[config.mk]
export PLATFORM = ihp-sg13g2
export DESIGN_NAME = ex_mem_stage_flat
export DESIGN_NICKNAME = d
export VERILOG_FILES = /design/src/rtl/ex_mem_stage_if.sv /design/src/rtl/ex_mem_stage.sv /design/src/flat_wrapper.sv
export SDC_FILE = /design/constraint.sdc
export NUM_CORES = 1
export LEC_CHECK = 0
export ABC_AREA = 1
export BUFFER_PORTS_ARGS = -buffer_cell sg13g2_buf_2
export CORE_MARGIN = 17
export CORE_UTILIZATION = 30
export DETAILED_ROUTE_END_ITERATION = 16
export SYNTH_ARGS = -nofsm -noshare
export SYNTH_HDL_FRONTEND = slang
export SYNTH_SLANG_ARGS = --single-unit
[constraint.sdc]
create_clock -name clk -period 6.42 [get_ports clk]
set_input_delay 0.963 -clock clk [delete_from_list [all_inputs] [get_ports clk]]
set_output_delay 0.963 -clock clk [all_outputs]
set_load 0.02 [all_outputs]
[src/rtl/ex_mem_stage_if.sv]
// EX->MEM bundle: execute-stage inputs, MEM-stage registers,
// and the stall/busy feedback driven back toward the front end.
interface ex_mem_stage_if;
    logic [4:0]  ALUControlE;
    logic [31:0] ALUResultE;
    logic [31:0] WriteDataE;
    logic [31:0] PCPlus4E;
    logic [4:0]  RD_E;
    logic        RegWriteE;
    logic        MemWriteE;
    logic [1:0]  ResultSrcE;
    logic        FlushE;

    logic [31:0] ALUResultM;
    logic [31:0] WriteDataM;
    logic [31:0] PCPlus4M;
    logic [4:0]  RD_M;
    logic        RegWriteM;
    logic        MemWriteM;
    logic [1:0]  ResultSrcM;

    logic        StallE;
    logic        MulBusy;

    modport master (
        output ALUControlE, ALUResultE, WriteDataE, PCPlus4E,
        output RD_E, RegWriteE, MemWriteE, ResultSrcE, FlushE,
        input  ALUResultM, WriteDataM, PCPlus4M,
        input  RD_M, RegWriteM, MemWriteM, ResultSrcM,
        input  StallE, MulBusy
    );

    modport slave (
        input  ALUControlE, ALUResultE, WriteDataE, PCPlus4E,
        input  RD_E, RegWriteE, MemWriteE, ResultSrcE, FlushE,
        output ALUResultM, WriteDataM, PCPlus4M,
        output RD_M, RegWriteM, MemWriteM, ResultSrcM,
        output StallE, MulBusy
    );
endinterface

[src/rtl/ex_mem_stage.sv]
// EX/MEM pipeline register with multi-cycle multiply tracking.
// Multiplies hold EX and feed bubbles to MEM until the product is valid.
module ex_mem_stage #(
    parameter int MUL_LATENCY = 2
) (
    input logic            clk,
    input logic            rst,
    ex_mem_stage_if.slave  bus
);
    localparam int CW = $clog2(MUL_LATENCY) + 1;
    localparam bit MULTI = (MUL_LATENCY > 1);
    localparam logic [CW-1:0] CNT_LOAD = CW'(MUL_LATENCY - 1);

    typedef enum logic {IDLE, WAIT} state_t;

    state_t        state;
    logic [CW-1:0] cnt;
    logic          is_mul;
    logic          stall;
    logic          capture;

    assign is_mul = (bus.ALUControlE >= 5'b01010)
                 && (bus.ALUControlE <= 5'b01101);

    // Stall/capture decision; a redirect always beats a pending multiply.
    always_comb begin
        stall   = 1'b0;
        capture = 1'b0;
        if (!bus.FlushE) begin
            unique case (state)
                IDLE: begin
                    stall   = is_mul && MULTI;
                    capture = !(is_mul && MULTI);
                end
                WAIT: begin
                    stall   = (cnt != '0);
                    capture = (cnt == '0);
                end
            endcase
        end
    end

    assign bus.StallE  = stall & ~rst;
    assign bus.MulBusy = (state == WAIT);

    // Sequencer state plus MEM registers: capture EX or insert a bubble.
    always_ff @(posedge clk or posedge rst) begin
        if (rst) begin
            state          <= IDLE;
            cnt            <= '0;
            bus.ALUResultM <= '0;
            bus.WriteDataM <= '0;
            bus.PCPlus4M   <= '0;
            bus.RD_M       <= '0;
            bus.RegWriteM  <= 1'b0;
            bus.MemWriteM  <= 1'b0;
            bus.ResultSrcM <= '0;
        end else begin
            unique case (state)
                IDLE: begin
                    if (!bus.FlushE && is_mul && MULTI) begin
                        cnt   <= CNT_LOAD;
                        state <= WAIT;
                    end
                end
                WAIT: begin
                    if (bus.FlushE) begin
                        state <= IDLE;
                    end else if (cnt != '0) begin
                        cnt <= cnt - CW'(1);
                    end else begin
                        state <= IDLE;
                    end
                end
            endcase

            if (capture) begin
                bus.ALUResultM <= bus.ALUResultE;
                bus.WriteDataM <= bus.WriteDataE;
                bus.PCPlus4M   <= bus.PCPlus4E;
                bus.RD_M       <= bus.RD_E;
                bus.RegWriteM  <= bus.RegWriteE;
                bus.MemWriteM  <= bus.MemWriteE;
                bus.ResultSrcM <= bus.ResultSrcE;
            end else begin
                bus.ALUResultM <= '0;
                bus.WriteDataM <= '0;
                bus.PCPlus4M   <= '0;
                bus.RD_M       <= '0;
                bus.RegWriteM  <= 1'b0;
                bus.MemWriteM  <= 1'b0;
                bus.ResultSrcM <= '0;
            end
        end
    end
endmodule

[src/flat_wrapper.sv]
// flat-port wrapper written by rule: the top's interface ports become plain ports
module ex_mem_stage_flat 
#(
    parameter int MUL_LATENCY = 2
)
  (clk, rst, bus_ALUControlE, bus_ALUResultE, bus_WriteDataE, bus_PCPlus4E, bus_RD_E, bus_RegWriteE, bus_MemWriteE, bus_ResultSrcE, bus_FlushE, bus_ALUResultM, bus_WriteDataM, bus_PCPlus4M, bus_RD_M, bus_RegWriteM, bus_MemWriteM, bus_ResultSrcM, bus_StallE, bus_MulBusy);
  ex_mem_stage_if bus_i ();
  input logic clk;
  input logic rst;
  input wire logic [$bits(bus_i.ALUControlE)-1:0] bus_ALUControlE;
  input wire logic [$bits(bus_i.ALUResultE)-1:0] bus_ALUResultE;
  input wire logic [$bits(bus_i.WriteDataE)-1:0] bus_WriteDataE;
  input wire logic [$bits(bus_i.PCPlus4E)-1:0] bus_PCPlus4E;
  input wire logic [$bits(bus_i.RD_E)-1:0] bus_RD_E;
  input wire logic [$bits(bus_i.RegWriteE)-1:0] bus_RegWriteE;
  input wire logic [$bits(bus_i.MemWriteE)-1:0] bus_MemWriteE;
  input wire logic [$bits(bus_i.ResultSrcE)-1:0] bus_ResultSrcE;
  input wire logic [$bits(bus_i.FlushE)-1:0] bus_FlushE;
  output wire logic [$bits(bus_i.ALUResultM)-1:0] bus_ALUResultM;
  output wire logic [$bits(bus_i.WriteDataM)-1:0] bus_WriteDataM;
  output wire logic [$bits(bus_i.PCPlus4M)-1:0] bus_PCPlus4M;
  output wire logic [$bits(bus_i.RD_M)-1:0] bus_RD_M;
  output wire logic [$bits(bus_i.RegWriteM)-1:0] bus_RegWriteM;
  output wire logic [$bits(bus_i.MemWriteM)-1:0] bus_MemWriteM;
  output wire logic [$bits(bus_i.ResultSrcM)-1:0] bus_ResultSrcM;
  output wire logic [$bits(bus_i.StallE)-1:0] bus_StallE;
  output wire logic [$bits(bus_i.MulBusy)-1:0] bus_MulBusy;
  assign bus_i.ALUControlE = bus_ALUControlE;
  assign bus_i.ALUResultE = bus_ALUResultE;
  assign bus_i.WriteDataE = bus_WriteDataE;
  assign bus_i.PCPlus4E = bus_PCPlus4E;
  assign bus_i.RD_E = bus_RD_E;
  assign bus_i.RegWriteE = bus_RegWriteE;
  assign bus_i.MemWriteE = bus_MemWriteE;
  assign bus_i.ResultSrcE = bus_ResultSrcE;
  assign bus_i.FlushE = bus_FlushE;
  assign bus_ALUResultM = bus_i.ALUResultM;
  assign bus_WriteDataM = bus_i.WriteDataM;
  assign bus_PCPlus4M = bus_i.PCPlus4M;
  assign bus_RD_M = bus_i.RD_M;
  assign bus_RegWriteM = bus_i.RegWriteM;
  assign bus_MemWriteM = bus_i.MemWriteM;
  assign bus_ResultSrcM = bus_i.ResultSrcM;
  assign bus_StallE = bus_i.StallE;
  assign bus_MulBusy = bus_i.MulBusy;
  ex_mem_stage #(.MUL_LATENCY(MUL_LATENCY)) u_core (.clk(clk), .rst(rst), .bus(bus_i));
endmodule
# Word-level counts from Yosys, hierarchy flattened
# Cells that the tools add are included.
# classes
addsub	1
n_lt_le_gt_ge	2
n_eq_ne	3
n_mux	19
bitwise	3
reduce_logical	7
# ops
op	count
32-bit two-way mux	3
2-bit two-way mux	4
1-bit two-way mux	7
1-bit one-hot mux with 2 select lines	3
5-bit by 4-bit greater-or-equal comparator with 1-bit output, second input constant	1
5-bit by 4-bit less-or-equal comparator with 1-bit output, second input constant	1
5-bit two-way mux	1
2-bit inequality test, second input constant	2
2-bit one-hot mux with 2 select lines	1
3-bit AND reduction	1
1-bit logical AND	2
1-bit logical NOT	2
2-bit logical NOT	1
2-bit by 1-bit inequality test with 1-bit output, second input constant	1
1-bit NOT	2
2-bit nonzero test	1
2-bit by 1-bit subtractor with 2-bit output, second input constant	1
1-bit AND	1
# totals
register_bits	108
inputBits	113
output_inout_bits	107
elab_cells	44

# Longest topological paths before layout
# Gate-level depths: netlist of run 1.
# depth
word_depth	6
depth_mapped	8

# Least setup slack after synthesis of run 1
# Ideal clock, no wire load.
# synth_timing
kind	input -> output
startpoint	input bus_ALUControlE[3]
endpoint	output bus_StallE
t_arrival_ns	1.450
required_ns	5.457
slack_ns	4.007
path_stages	6
n_path_buf	0
cell_sequence	inv_1 > nor3_1 > nand2_1 > nand2_1 > nand2_1 > nor2_1
# synth_between
elab_chain_cells	5
word_cells_on_any_way	6
classes_between	order compare: 2; mux: 2; bitwise: 1; reduce/logical: 1
# synth_lines
element	line	text
start: declaration	flat_wrapper.sv:10	input wire logic [$bits(bus_i.ALUControlE)-1:0] bus_ALUControlE;
5-bit by 4-bit greater-or-equal comparator with 1-bit output or 5-bit by 4-bit less-or-equal comparator with 1-bit output (tied branches)	ex_mem_stage.sv:22, ex_mem_stage.sv:23	
1-bit logical AND (*)	ex_mem_stage.sv:23	&& (bus.ALUControlE <= 5'b01101);
1-bit one-hot mux with 2 select lines (*)	ex_mem_stage.sv:30	unique case (state)
1-bit two-way mux (*)	ex_mem_stage.sv:29	if (!bus.FlushE) begin
1-bit AND (*)	ex_mem_stage.sv:43	assign bus.StallE = stall & ~rst;
end: declaration	flat_wrapper.sv:26	output wire logic [$bits(bus_i.StallE)-1:0] bus_StallE;
# Mark *: on every way between the ends. The rest lies on a longest branch, timed or not.

# Worst setup path in the final report of run 1
# Ends and elaborated chain as after synthesis.

==> results of run 1 <==
-- layer usage --
metal   global-route usage (%)  part of all wire, %
Metal2                    14.0                   51
Metal3                    10.4                   48
Metal4                       0                 0.61
Metal5                       0                    0
-- sequential cells by signal (all words and copies together), names as in the netlist --
| name | cells |
|---|---|
| u_core.bus.WriteDataM | 32 |
| u_core.bus.ResultSrcM | 2 |
| u_core.bus.MulBusy | 1 |
| u_core.bus.RD_M | 5 |
| u_core.bus.PCPlus4M | 32 |
| u_core.bus.RegWriteM | 1 |
| u_core.bus.MemWriteM | 1 |
| u_core.cnt | 2 |
| u_core.bus.ALUResultM | 32 |
-- path summary, 6_finish.rpt --
path / endpoint / from / slack (ns)
worst max-delay path: bus_StallE / bus_ALUControlE[3] / 3.87
worst min-delay path: u_core.cnt[1] / u_core.cnt[1] / 0.32
worst max register to register: u_core.bus.PCPlus4M[2] / u_core.bus.MulBusy / 4.67
worst min register to register: u_core.cnt[1] / u_core.cnt[1] / 0.32
max in group asynchronous: u_core.bus.WriteDataM[19] / rst / 4.24
min in group asynchronous: u_core.bus.ALUResultM[5] / rst / 1.01
-- logic make-up after synthesis --
kind of cell / synth area share, %
xor+xnor: 0.427
buf+inv: 3.21
flops: 77.9
compound gates: 0.134
simple gates: 18.3
-- report_power, final --
group          total [mW]  internal (mW)  switching [mW]
sequential          0.968          0.960         0.00862
clock               0.561          0.375           0.185
combinational       0.135         0.0651          0.0702
total                1.66           1.40           0.264
-- per-stage QoR --
| step | setup WS [ns] | cell area, um^2 |
|---|---|---|
| 2_1_floorplan | 3.39 | 6790 |
| 3_3_place_gp | 3.83 | 8810 |
| 3_5_place_dp | 3.83 | 8810 |
| 4_1_cts | 3.88 | 9580 |
| 5_1_grt | 3.79 | 9580 |
| 6_report | 3.87 | 9580 |
-- final cells by class --
type,count,share of cell area [%]
Multi-Input combinational cell,122,13.4
Timing Repair Buffer,250,23.1
Inverter,4,0.227
Sequential cell,108,55.2
Clock buffer,17,7.82
Clock inverter,4,0.227
-- layout by cell type, fill, tap and decap left out, drive strengths merged --
cell and n:
nor2 1, xor2 2, dfrbpq 108, buf 267
nand3 3, o21ai 1, nor2b 106, nand2 8
nor3 1, inv 8
-- worst max-delay path, delay by kind of cell --
family        cells  cell delay (ns)
simple gates      5             0.44
buf+inv           3             0.20
==> qor.yml, run 1 <==
holdPathStages: 2
synth_area_um2: 6790
initial_core_util_pct: 30.8
cts_buffers: 17
firstDrtPassIters: 4
grt_start_max_net_pins: 17
globalplace.congestion: 0.595
rsz0062_at_grt: "false"
area_growth_pct: 41.0
vias: 2455
path_class: "input pin to primary output"
drive_above_1_share_pct: 56.4
stdcell_count: 505
synth_most_common_cell: "dfrbpq_1"
synth_cell_types: 12
violations: "fanout limit"
fanout_violations: 1
worst_pin_slew_ns: 0.234
cts.sink_count: 108
maxSlewViolCount: 0
clock-root-buffer: "buf_8"
postLayoutCoreUtil_pct: 43.4
hp-class: "flop to flop"
max_clock_freq_mhz: 392
clk_pin_slew_ns: 0.03
powerDensity_nw_per_um2: 174
wl_metal2_um: 7800
finalHoldViolCount: 0
ys_top_cells_by_count: "dfrbpq_1, nor2b_1, nor2b_2, nand2_1"
end_kind: "primary output"
finalPower_mw: 1.66
syn_inst: 246
cp.required_ns: 5.46
wl_metal4_um: 93
grt_overflow: 0
syn_nets: 359
finalWirelength_um: 15200
clock_skew_ns: 0.00604
crit_chain: "buf_2, inv_1, nor3_1, nand2_1, nand2_1, nand2_1, nor2_1, buf_2"
dp_cells: 484
cp_common_cell: "nand2_1"
cts_buffer_depth: 2
cap_violations: 0
dr_wl_metal3_um: 7340
tritoncts: "built"
status: "finished, violations left"
antenna_cells: 0
synth-main-ff-cell: "dfrbpq_1"
rr_worst_depth: 9
drt_iter0_drc: 60
final-seq-area_um2: 5290
vias_per_cell: 4.86
tns_ns: 0
cts_setup_buffers: 0
slowest_stage: "nand2_1"
fp.dieH_um: 184
drc_errors: 0
port_buffers: 218
nets: 616
slowest_delay_ns: 0.12
period_needed_ns: 2.55
wl_per_cell_um: 30.2
synth.area.top_cells: "dfrbpq_1, nor2b_2, nor2b_1"
p_leak_nw: 857
fillerInstances: 1301
yosys_warnings: 1
final-setup-viol-count: 0
multi_input_area_um2: 1280
cts_resized: 0
chipWidth_um: 184
crit_fanout: 4
syn_area_per_cell_um2: 27.6
cp.arrival_ns: 1.59
io_pins: 220
ys_seq_area_share_pct: 77.9
insertion_delay_ns: 0.29
synth_top_cell_area_share_pct: 77.9
hpwl_um: 12700
grt_pass1_wl_um: 22100
slew_headroom_pct: 90.7
cts_hold_buf: 0
tap_cells: 0
grt_pass1_vias: 2784
core_um2: 22100
ant_nets: 0
dieArea_um2: 34000
start_kind: "input pin"
rows: 39
ys_ff_latch: 108
hold_ws_ns: 0.324
htreeDepth: 4
fin_crit_sh_pct: 39.8
antenna_found_initial: 0
grtUsageTotal_pct: 6.02
yosysTopAreaCell: "dfrbpq_1"
irDropWorstVdd_mv: 2.88
(Power assumes the default switching activity.)
==> inputs of run 2 (changes only) <==
--- a/config.mk
+++ b/config.mk
@@ -5,7 +5,7 @@
 export SDC_FILE = /design/constraint.sdc
 export NUM_CORES = 1
 export LEC_CHECK = 0
-export ABC_AREA = 1
+export ABC_AREA = 0
 export BUFFER_PORTS_ARGS = -buffer_cell sg13g2_buf_2
 export CORE_MARGIN = 17
 export CORE_UTILIZATION = 30
==> constraint.sdc (replaced) <==
create_clock -name clk -period 2.55 [get_ports clk]
set_input_delay 0.3825 -clock clk [delete_from_list [all_inputs] [get_ports clk]]
set_output_delay 0.3825 -clock clk [all_outputs]
set_load 0.02 [all_outputs]
==> run 2 against run 1 <==
The flow still finishes with violations (fanout limit); design area increased by 6.5%; total power increased by 150%; die area increased by 6.8%; via count increased by 26%; worst hold slack got worse by 0.089 ns; sequential share of layout area decreased by 3.4 points; clock power increased to 2.5 times the previous value; wire length increased by 19%; final cell count increased by 5.7%; area after synthesis increased by 8.4%; sequential cell count unchanged.
==> qor.yml, run 2 <==
status: "finished, violations left"
violations: "fanout limit"
cts_resized: 0
ant_nets: 0
ys_seq_area_share_pct: 71.9
drt_iter0_drc: 126
hp-class: "input pin to flop"
rrSetupSlack_ns: 1.08
cts_setup_buffers: 0
port_buffers: 218
final_common_cell: "buf_2"
io_pins: 220
path_class: "flop to primary output"
tap_cells: 0
cts_buffer_depth: 2
final-seq-area_um2: 5290
globalplace.congestion: 0.584
layout_common_cells: "buf_2, dfrbpq_1, and4_1"
crit_fanout: 8
synth-main-ff-cell: "dfrbpq_1"
syn_nets: 378
drive_above_1_share_pct: 44.9
slowest_stage: "nand3_1"
cts_hold_buf: 0
clock_skew_ns: 0.0119
chipWidth_um: 191
synth_cell_types: 17
grtUsageTotal_pct: 6.62
hpwl_um: 14800
antenna_found_initial: 0
cts_buffers: 17
slowest_delay_ns: 0.32
finalWirelength_um: 18100
end_kind: "primary output"
maxSlewViolCount: 0
multi_input_area_um2: 1660
crit_start: "u_core.bus.MulBusy"
wl_per_cell_um: 33.9
ys_top_cells_by_count: "dfrbpq_1, and4_1, buf_1, buf_2, buf_8"
cp.arrival_ns: 1.20
muxShareOfSynthArea_pct: 0
drc_errors: 0
rows: 40
antenna_cells: 0
ys_ff_latch: 108
insertion_delay_ns: 0.31
synth_area_um2: 7360
rsz0062_at_grt: "false"
firstDrtPassIters: 4
syn_area_per_cell_um2: 27.8
fin_crit_sh_pct: 62.1
vias_per_cell: 5.78
cts.sink_count: 108
htreeDepth: 4
worst_pin_slew_ns: 0.411
crit_chain: "nor2_1, nand3_1, a21oi_1, buf_2"
cp.required_ns: 2.17
rr_startpoint: "u_core.cnt[0]"
finalHoldViolCount: 0
rr_worst_depth: 6
synth_comb_area_leader: "simple AND/OR/NAND/NOR gates"
synth_xor_xnor_area_share_pct: 0.197
area_growth_pct: 38.5
final-setup-viol-count: 0
grt_pass1_vias: 3240
dieArea_um2: 36400
grt_start_max_net_pins: 17
yosys.area_share.simple_pct: 21.4
initial_core_util_pct: 31.2
fanout_violations: 1
tns_ns: 0
synth_top_cell_area_share_pct: 71.9
p_leak_nw: 913
cap_violations: 0
syn_inst: 265
nets: 645
place_ws_ns: 0.908
powerDensity_nw_per_um2: 407
yosys_warnings: 1
clock-root-buffer: "buf_8"
fillerInstances: 1399
irDropWorstVdd_mv: 2.48
top_regs: "u_core.bus.ALUResultM x32, u_core.bus.PCPlus4M x32, u_core.bus.WriteDataM x32"
period_needed_ns: 1.58
clk_pin_slew_ns: 0.03
yosysTopAreaCell: "dfrbpq_1"
max_clock_freq_mhz: 632
slew_headroom_pct: 83.6
core_um2: 23600
synth_compound_area_share_pct: 0.936
r2r_end: "u_core.bus.ALUResultM[6]"
vias: 3087
grt_overflow: 0
synth.area.top_cells: "dfrbpq_1, and4_1, buf_8"
synth_most_common_cell: "dfrbpq_1"
cp-endpoint: "bus_StallE"
tritoncts: "built"
grt_pass1_wl_um: 25900
fp.dieH_um: 191
fin_ws_ns: 0.968
start_kind: "flop"
[run 2: changes by cell type after synthesis, moves of 3 or more]
| cell | previous run | this run |
|---|---|---|
| and4_1 | 0 | 105 |
| nor2b_1 | 56 | 0 |
| nor2b_2 | 50 | 0 |
| buf_1 | 0 | 15 |
| nand2_1 | 8 | 1 |
| buf_2 | 6 | 11 |
| a21oi_1 | 0 | 4 |
| buf_4 | 0 | 3 |
[run 2: worst min path at each step]
stage / startpoint / endpoint / slack (ns) / depth (start not counted)
after floorplan: u_core.cnt[1] / u_core.cnt[1] / 0.27 / 2
after global placement: u_core.cnt[1] / u_core.cnt[1] / 0.28 / 2
after detailed placement: u_core.cnt[1] / u_core.cnt[1] / 0.29 / 2
after CTS: bus_FlushE / u_core.bus.MulBusy / 0.21 / 2
after global routing: bus_WriteDataE[10] / u_core.bus.WriteDataM[10] / 0.18 / 2
final: bus_WriteDataE[14] / u_core.bus.WriteDataM[14] / 0.23 / 2
[run 2: power breakdown]
| group | internal [mW] | switching, mW |
|---|---|---|
| Combinational | 0.146 | 0.175 |
| Sequential | 2.41 | 0.0166 |
| Clock | 0.944 | 0.465 |
| Total | 3.50 | 0.656 |
[run 2: area by class of cell]
cell class,count,share of cell area [%]
inverters,3,0.196
clock inverters,4,0.214
flip-flops and latches,108,51.9
repair buffers,283,24.1
clock buffers,17,7.35
multi-input cells,119,16.3
[run 2: routing by layer]
metal / global-route usage (%) / wire (um) / up-vias
Metal1: - / - / 1630
Metal2: 17.6 / 10500 / 1437
Metal3: 9.78 / 7500 / 20
Metal4: 0 / 57 / 0
Metal5: 0 / 0 / -
[run 2: cells by family after synthesis]
group                     Yosys count
AOI/OAI and AO/OA                   7
buffers and inverters              38
and+or+nand+nor                   111
xor gates and xnor gates            1
DFF                               108
[run 2: stage by stage]
stage	instances	hold WS, ns	cell area (um^2)	total power [mW]	utilization [%]
CTS	534	0.214	10200	4.20	43.2
global route	534	0.178	10200	4.28	43.2
detailed placement	513	0.294	9430	2.77	40.0
floorplan	265	0.268	7360	2.60	-
global placement	513	0.283	9430	2.76	40.0
finish	534	0.235	10200	4.15	43.2
[run 2: critical path, delay by kind of cell, from the launching register on]
kind / cells / cell delay, ns
flip-flops: 1 / 0.22
AO/OA/AOI/OAI: 1 / 0.14
buffers and inverters: 1 / 0.14
AND/OR/NAND/NOR: 2 / 0.42
